$ cat config.mk
export PLATFORM = ihp-sg13g2
export DESIGN_NAME = lsu_flat
export DESIGN_NICKNAME = d
export VERILOG_FILES = /design/src/rtl/lsu_if.sv /design/src/rtl/lsu.sv /design/src/flat_wrapper.sv
export SDC_FILE = /design/constraint.sdc
export NUM_CORES = 1
export LEC_CHECK = 0
export ABC_CLOCK_PERIOD_IN_PS = 1700
export BUFFER_PORTS_ARGS = -buffer_cell sg13g2_buf_2
export CAP_MARGIN = 20
export CELL_PAD_IN_SITES_DETAIL_PLACEMENT = 0
export CELL_PAD_IN_SITES_GLOBAL_PLACEMENT = 1
export CORE_UTILIZATION = 30
export DETAILED_ROUTE_END_ITERATION = 12
export PLACE_DENSITY = 0.69
export SLEW_MARGIN = 15
export SYNTH_ARGS = -nofsm -noshare
export SYNTH_HDL_FRONTEND = slang
export SYNTH_SLANG_ARGS = --single-unit
$ cat constraint.sdc
create_clock -name clk -period 1.7 [get_ports clk]
set_input_delay 0.085 -clock clk [delete_from_list [all_inputs] [get_ports clk]]
set_output_delay 0.085 -clock clk [all_outputs]
set_load 0.02 [all_outputs]
$ cat src/rtl/lsu_if.sv
// Core-side request/response and data-memory signals of the load/store unit.
// The slave modport is the LSU; the master side is the core plus the memory.
interface lsu_if;
    logic        mem_write;
    logic        mem_read;
    logic [2:0]  funct3;
    logic [31:0] addr;
    logic [31:0] wdata;
    logic [31:0] rdata;
    logic        stall;
    logic        misalign;
    logic        dm_we;
    logic [31:0] dm_addr;
    logic [31:0] dm_wd;
    logic [31:0] dm_rd;

    modport slave (
        input  mem_write, mem_read, funct3, addr, wdata, dm_rd,
        output rdata, stall, misalign, dm_we, dm_addr, dm_wd
    );

    modport master (
        output mem_write, mem_read, funct3, addr, wdata, dm_rd,
        input  rdata, stall, misalign, dm_we, dm_addr, dm_wd
    );
endinterface

$ cat src/rtl/lsu.sv
// RV32I load/store unit: word-addressed memory, load lane extraction with
// extension, and a two-cycle read-modify-write for byte/halfword stores.
module lsu (
    input  logic clk,
    input  logic reset,
    lsu_if.slave bus
);
    typedef enum logic {IDLE = 1'b0, MERGE = 1'b1} state_t;

    localparam logic [2:0] F_B  = 3'b000;
    localparam logic [2:0] F_H  = 3'b001;
    localparam logic [2:0] F_W  = 3'b010;
    localparam logic [2:0] F_BU = 3'b100;
    localparam logic [2:0] F_HU = 3'b101;

    state_t      st_q, st_d;
    logic [31:0] a_q, a_d;
    logic [31:0] d_q, d_d;
    logic [2:0]  f_q, f_d;
    logic [31:0] old_q, old_d;

    logic        req;
    logic        illegal;
    logic [31:0] merged;
    logic [7:0]  ld_byte;
    logic [15:0] ld_half;
    logic [31:0] ld_data;

    assign req = bus.mem_write | bus.mem_read;

    // Stores have no unsigned variants, so BU/HU are illegal when writing.
    always_comb begin
        illegal = 1'b0;
        case (bus.funct3)
            F_B:  illegal = 1'b0;
            F_H:  illegal = bus.addr[0];
            F_W:  illegal = (bus.addr[1:0] != 2'b00);
            F_BU: illegal = bus.mem_write;
            F_HU: illegal = bus.mem_write | bus.addr[0];
            default: illegal = 1'b1;
        endcase
    end

    always_comb begin
        merged = old_q;
        if (f_q == F_H) begin
            if (a_q[1]) merged[31:16] = d_q[15:0];
            else        merged[15:0]  = d_q[15:0];
        end else begin
            case (a_q[1:0])
                2'd0: merged[7:0]   = d_q[7:0];
                2'd1: merged[15:8]  = d_q[7:0];
                2'd2: merged[23:16] = d_q[7:0];
                default: merged[31:24] = d_q[7:0];
            endcase
        end
    end

    always_comb begin
        case (bus.addr[1:0])
            2'd0: ld_byte = bus.dm_rd[7:0];
            2'd1: ld_byte = bus.dm_rd[15:8];
            2'd2: ld_byte = bus.dm_rd[23:16];
            default: ld_byte = bus.dm_rd[31:24];
        endcase
        ld_half = bus.addr[1] ? bus.dm_rd[31:16] : bus.dm_rd[15:0];
        case (bus.funct3)
            F_B:  ld_data = {{24{ld_byte[7]}}, ld_byte};
            F_H:  ld_data = {{16{ld_half[15]}}, ld_half};
            F_BU: ld_data = {24'd0, ld_byte};
            F_HU: ld_data = {16'd0, ld_half};
            default: ld_data = bus.dm_rd;
        endcase
    end

    always_comb begin
        st_d         = st_q;
        a_d          = a_q;
        d_d          = d_q;
        f_d          = f_q;
        old_d        = old_q;
        bus.dm_we    = 1'b0;
        bus.dm_addr  = bus.addr;
        bus.dm_wd    = bus.wdata;
        bus.rdata    = 32'd0;
        bus.stall    = 1'b0;
        bus.misalign = 1'b0;
        case (st_q)
            IDLE: begin
                bus.misalign = req & illegal;
                if (req && !illegal) begin
                    if (bus.mem_write) begin
                        if (bus.funct3 == F_W) begin
                            bus.dm_we = 1'b1;
                        end else begin
                            // Sub-word store: latch the old word, write it back merged next cycle.
                            bus.stall = 1'b1;
                            a_d       = bus.addr;
                            d_d       = bus.wdata;
                            f_d       = bus.funct3;
                            old_d     = bus.dm_rd;
                            st_d      = MERGE;
                        end
                    end else begin
                        bus.rdata = ld_data;
                    end
                end
            end
            MERGE: begin
                bus.dm_we   = 1'b1;
                bus.dm_addr = a_q;
                bus.dm_wd   = merged;
                st_d        = IDLE;
            end
            default: st_d = IDLE;
        endcase
        if (reset) begin
            bus.dm_we = 1'b0;
            bus.stall = 1'b0;
        end
    end

    always_ff @(posedge clk) begin
        if (reset) begin
            st_q  <= IDLE;
            a_q   <= 32'd0;
            d_q   <= 32'd0;
            f_q   <= 3'd0;
            old_q <= 32'd0;
        end else begin
            st_q  <= st_d;
            a_q   <= a_d;
            d_q   <= d_d;
            f_q   <= f_d;
            old_q <= old_d;
        end
    end
endmodule
$ cat src/flat_wrapper.sv
// flat-port wrapper written by rule: the top's interface ports become plain ports
module lsu_flat 
  (clk, reset, bus_mem_write, bus_mem_read, bus_funct3, bus_addr, bus_wdata, bus_dm_rd, bus_rdata, bus_stall, bus_misalign, bus_dm_we, bus_dm_addr, bus_dm_wd);
  lsu_if bus_i ();
  input  logic clk;
  input  logic reset;
  input wire logic [$bits(bus_i.mem_write)-1:0] bus_mem_write;
  input wire logic [$bits(bus_i.mem_read)-1:0] bus_mem_read;
  input wire logic [$bits(bus_i.funct3)-1:0] bus_funct3;
  input wire logic [$bits(bus_i.addr)-1:0] bus_addr;
  input wire logic [$bits(bus_i.wdata)-1:0] bus_wdata;
  input wire logic [$bits(bus_i.dm_rd)-1:0] bus_dm_rd;
  output wire logic [$bits(bus_i.rdata)-1:0] bus_rdata;
  output wire logic [$bits(bus_i.stall)-1:0] bus_stall;
  output wire logic [$bits(bus_i.misalign)-1:0] bus_misalign;
  output wire logic [$bits(bus_i.dm_we)-1:0] bus_dm_we;
  output wire logic [$bits(bus_i.dm_addr)-1:0] bus_dm_addr;
  output wire logic [$bits(bus_i.dm_wd)-1:0] bus_dm_wd;
  assign bus_i.mem_write = bus_mem_write;
  assign bus_i.mem_read = bus_mem_read;
  assign bus_i.funct3 = bus_funct3;
  assign bus_i.addr = bus_addr;
  assign bus_i.wdata = bus_wdata;
  assign bus_i.dm_rd = bus_dm_rd;
  assign bus_rdata = bus_i.rdata;
  assign bus_stall = bus_i.stall;
  assign bus_misalign = bus_i.misalign;
  assign bus_dm_we = bus_i.dm_we;
  assign bus_dm_addr = bus_i.dm_addr;
  assign bus_dm_wd = bus_i.dm_wd;
  lsu u_core (.clk(clk), .reset(reset), .bus(bus_i));
endmodule
Word level (Yosys, flattened, before mapping)
Cells that the tools add are included.
{"block": "op_classes", "eq_ne": 9, "mux": 28, "bitwise": 5, "reduce_logical": 8}
{"operator": "$mux W32", "n": 6}
{"operator": "$pmux W32 S4", "n": 1}
{"operator": "$mux W16", "n": 3}
{"operator": "$mux W8", "n": 4}
{"operator": "$pmux W8 S3", "n": 1}
{"operator": "$mux W1", "n": 10}
{"operator": "$eq A3 B1 Y1 const B", "n": 2}
{"operator": "$eq A3 B3 Y1 const B", "n": 2}
{"operator": "$pmux W1 S5", "n": 1}
{"operator": "$eq A2 B1 Y1 const B", "n": 2}
{"operator": "$eq A2 B2 Y1 const B", "n": 2}
{"operator": "$logic_not A2 Y1", "n": 2}
{"operator": "$pmux W1 S2", "n": 2}
{"operator": "$reduce_and A4 Y1", "n": 1}
{"operator": "$eq A3 B2 Y1 const B", "n": 1}
{"operator": "$logic_not A3 Y1", "n": 1}
{"operator": "$reduce_or A3 Y1", "n": 1}
{"operator": "$not A1 Y1", "n": 2}
{"operator": "$or A1 B1 Y1", "n": 2}
{"operator": "$reduce_bool A2 Y1", "n": 1}
{"operator": "$and A1 B1 Y1", "n": 1}
{"operator": "$logic_and A1 B1 Y1", "n": 1}
{"operator": "$logic_not A1 Y1", "n": 1}
{"block": "word_totals", "ff_bits": 84, "out_inout_bits": 99, "elab_cells": 55}

Depth between registers and ports, before layout
{"block": "depth", "ltp_word": 7, "depth_mapped": 8}

Least setup slack after synthesis
Ideal clock, no wire load.
{"block": "synth_path", "path_type": "register -> output", "startpoint": "reg u_core.f_q[2]", "endpoint": "out bus_dm_wd[15]", "t_arrival_ps": 883, "path_slack_ps": 732, "stages_incl_launch_ff": 6, "path_buffers": 2, "path_cell_list": "dfrbpq_1 > buf_4 > nand2b_1 > buf_4 > mux2_1 > a221oi_1"}
{"block": "synth_via", "elab_chain_cells": 3}
{"item": "from (decl)", "line": "lsu.sv:19", "text": "logic [2:0] f_q, f_d;"}
{"item": "from (signal assigned)", "line": "lsu.sv:128", "text": "f_q <= 3'd0;"}
{"item": "from (signal assigned)", "line": "lsu.sv:134", "text": "f_q <= f_d;"}
{"item": "$eq A3 B1 Y1", "line": "lsu.sv:46", "text": "if (f_q == F_H) begin"}
{"item": "$mux W32", "line": "lsu.sv:46"}
{"item": "$mux W32", "line": "lsu.sv:88", "text": "case (st_q)"}
{"item": "to (decl)", "line": "flat_wrapper.sv:18", "text": "output wire logic [$bits(bus_i.dm_wd)-1:0] bus_dm_wd;"}
No other way between the ends.

Final worst setup path
{"block": "layout_path", "startpoint": "reg u_core.a_q[1]", "endpoint": "out bus_dm_wd[4]"}
{"block": "layout_via", "elab_chain_cells": 4}
{"item": "from (decl)", "line": "lsu.sv:17", "text": "logic [31:0] a_q, a_d;"}
{"item": "from (signal assigned)", "line": "lsu.sv:126", "text": "a_q <= 32'd0;"}
{"item": "from (signal assigned)", "line": "lsu.sv:132", "text": "a_q <= a_d;"}
{"item": "$logic_not A2 Y1", "line": "lsu.sv:50", "text": "case (a_q[1:0])"}
{"item": "$mux W8", "line": "lsu.sv:50"}
{"item": "$mux W32 (*)", "line": "lsu.sv:46"}
{"item": "$mux W32 (*)", "line": "lsu.sv:88"}
Every way passes the cells marked *; elsewhere a longest branch is shown, timed or not.

==> flow_summary.toml <==
[yosys]
synth_top_area_frac = 0.366
synth_flop_cell = "dfrbpq_1"
syn_inst = 686
netlist-cell-type-count = 32
synth_area_leaders = "dfrbpq_1, mux2_1, a21oi_2, nand2_2, nand2_1"
yosysWarnings = 1
yosysTopAreaCell = "dfrbpq_1"
ys_ff_latch = 84
syn_area_per_cell_um2 = 16.4
synth_area_um2 = 11300
synth_seq_area_share = 0.366

[global_routing]
antenna_found_initial = 0
grt_pass1_wl_mm = 45.3
overflow = 0
grt_pass1_vias = 6500
grt_max_degree = 17
grt_usage = 0.0771

[clock_tree]
cts_buffer_depth = 2
h-tree-depth = 4
cts-root-buf = "buf_8"
clk_pin_slew_worst_paths_ps = 30
numCtsBuffers = 17
clk_latency_ps = 300
cts_sinks = 84
cts_tree = "done"

[sta]
drv_fanout = 1
fin_hold_ws_ps = 134
drv_slew = 0
finClkSkew_ps = 2.96
setup_viol = 0
max_freq_mhz = 636
post-route-period-util = 0.925
finalSetupTns_ps = 0
fin_crit_ps = 1570
worst_slew_pin_slew_ps = 465
max-slew-margin-rel = 0.814
hold_viol = 0

[worst_setup_path]
critPathArrivalTime_ps = 1490
worst_ep_required_time_ps = 1620
crit_path_max_fanout = 8
critPathLaunchType = "flip-flop"
path_class = "reg -> out"
end_kind = "output port"

[layout]
regArea_um2 = 4120
diodes = 0
nFillCells = 2352
final_layout_size_suffix_gt1_frac = 0.369
finish.net_count = 1201
area_delta_synth_final_pct = 36.8
multi_input_area_um2 = 5860

[outcome]
violations = "fanout limit"
status = "complete, but fails checks"

[power]
power.share.sequential = 0.489
total_power_uw = 5660
comb_power_share = 0.141
pwr-share-clk = 0.371
power.internal_uw = 4550
powerDensity_nw_per_um2 = 368
p_leak_uw = 1.40
switching_share = 0.197
p_sw_uw = 1120
peakVddDrop_uv = 11900

[floorplanning]
die-area_um2 = 52300
ios = 202
start_util = 0.309
fp.dieH_um = 229
core_area_um2 = 36500
rows = 50
nWellTaps = 0
dieWidth_um = 229

[route]
wl_metal2_mm = 16.1
routed_via_density = 5.36
wire_per_inst_um = 27.5
routed_wl_mm = 30.5
wl_metal3_mm = 13.8
drtIter0Drc = 284
dr.pass1.iters = 4
drc = 0
vias = 5937
antenna_left = 0
metal4_wirelength_um = 584

[job]
maxCapViolations = 0

[placement]
io_buffers = 201
dp_hpwl_mm = 25.3
gp_congestion = 0.553

[min_path]
hp-class = "in -> reg"
-- cells in the final DEF, fill, tap and decap left out, types with 14 or more instances in the layout --
cell type / n
tiehi: 84
buf_2: 219
nor2b_1: 19
inv_1: 37
dfrbpq_1: 84
nor2_1: 26
buf_1: 74
a21oi_1: 31
nand2_1: 106
mux2_1: 67
a22oi_1: 14
nand2_2: 81
o21ai_1: 24
buf_16: 16
dlygate4sd3_1: 79
a221oi_1: 22
a21oi_2: 81
-- critical path, stage by stage, from the launching register on --
cell and delay (ps):
dfrbpq_1 250, inv_1 100, a22oi_1 210, buf_2 210
mux2_1 200, mux2_1 120, buf_2 100
-- kinds of logic (layout without fill, tap and decap cells) --
group                  after synthesis  in the layout  share of synthesized area
other                                1             84                   0.000645
AND/OR/NAND/NOR                    259            259                      0.206
flip-flops                          84             84                      0.366
multiplexers                        67             67                      0.108
AO/OA/AOI/OAI                      185            185                      0.205
buffers and inverters               90            429                      0.114
-- per-stage QoR --
stage,utilization,instances,setup WS [ps],area (um^2)
final,0.422,1108,127,15400
after floorplan,-,769,732,11900
after global routing,0.422,1108,-3.72,15400
after detailed placement,0.363,995,215,13200
after CTS,0.420,1103,8.87,15300
after global placement,0.363,995,247,13200
-- worst paths after layout --
check                         to          start  slack (ps)  cells past startpoint
setup / recovery    bus_dm_wd[4]  u_core.a_q[1]         130                      6
hold / removal     u_core.f_q[0]  bus_funct3[0]         130                      4
setup reg to reg  u_core.d_q[15]    u_core.st_q         150                      8
hold reg to reg    u_core.f_q[1]  u_core.f_q[1]         300                      1
-- state kept, by name, summed over array words and instances, names as in the netlist --
name          cells
u_core.st_q       1
u_core.a_q       32
u_core.d_q       16
u_core.f_q        3
u_core.old_q     32
-- cell usage after synthesis (2+ instances only) --
cell type and number:
nor2b_2 2, buf_1 21, and2_1 2, a21oi_1 31, a21oi_2 81, nor2b_1 19, nand3_1 2, a221oi_1 22
nand2b_1 4, buf_16 10, inv_1 25, nand3b_1 8, buf_2 9, dfrbpq_1 84, mux2_1 67, nor2_1 28
a21o_1 13, buf_8 12, o21ai_1 24, a22oi_1 14, nand2_1 106, buf_4 12, nand2_2 81
-- timing repair --
item,in CTS,in global routing
hold buffers,79,0
pin swaps,0,2
setup buffers,0,5
resized for setup,3,7
hold endpoints to repair,78,0
endpoints found under the setup margin,15,34
-- per-layer routing --
metal,up-vias,global-route usage,share of wire
Metal4,0,0.00134,0.019
Metal3,92,0.129,0.45
Metal2,2702,0.183,0.53
Metal5,-,0,0
Metal1,3143,-,-
-- power groups by stage --
stage	clock, uW	sequential [uW]	combinational (uW)
final	2100	2770	797
after global routing	2220	2770	867
after floorplan	0	2780	445
after global placement	0	2790	681
after CTS	2140	2770	797
after detailed placement	0	2790	681
-- cell type report --
cell class	count	area share
Timing Repair Buffer	374	0.250
Inverter	26	0.00931
Multi-Input combinational cell	511	0.381
Clock inverter	12	0.00424
Clock buffer	17	0.0487
Sequential cell	84	0.267
Tie cell	84	0.0396
(Power assumes the default switching activity.)
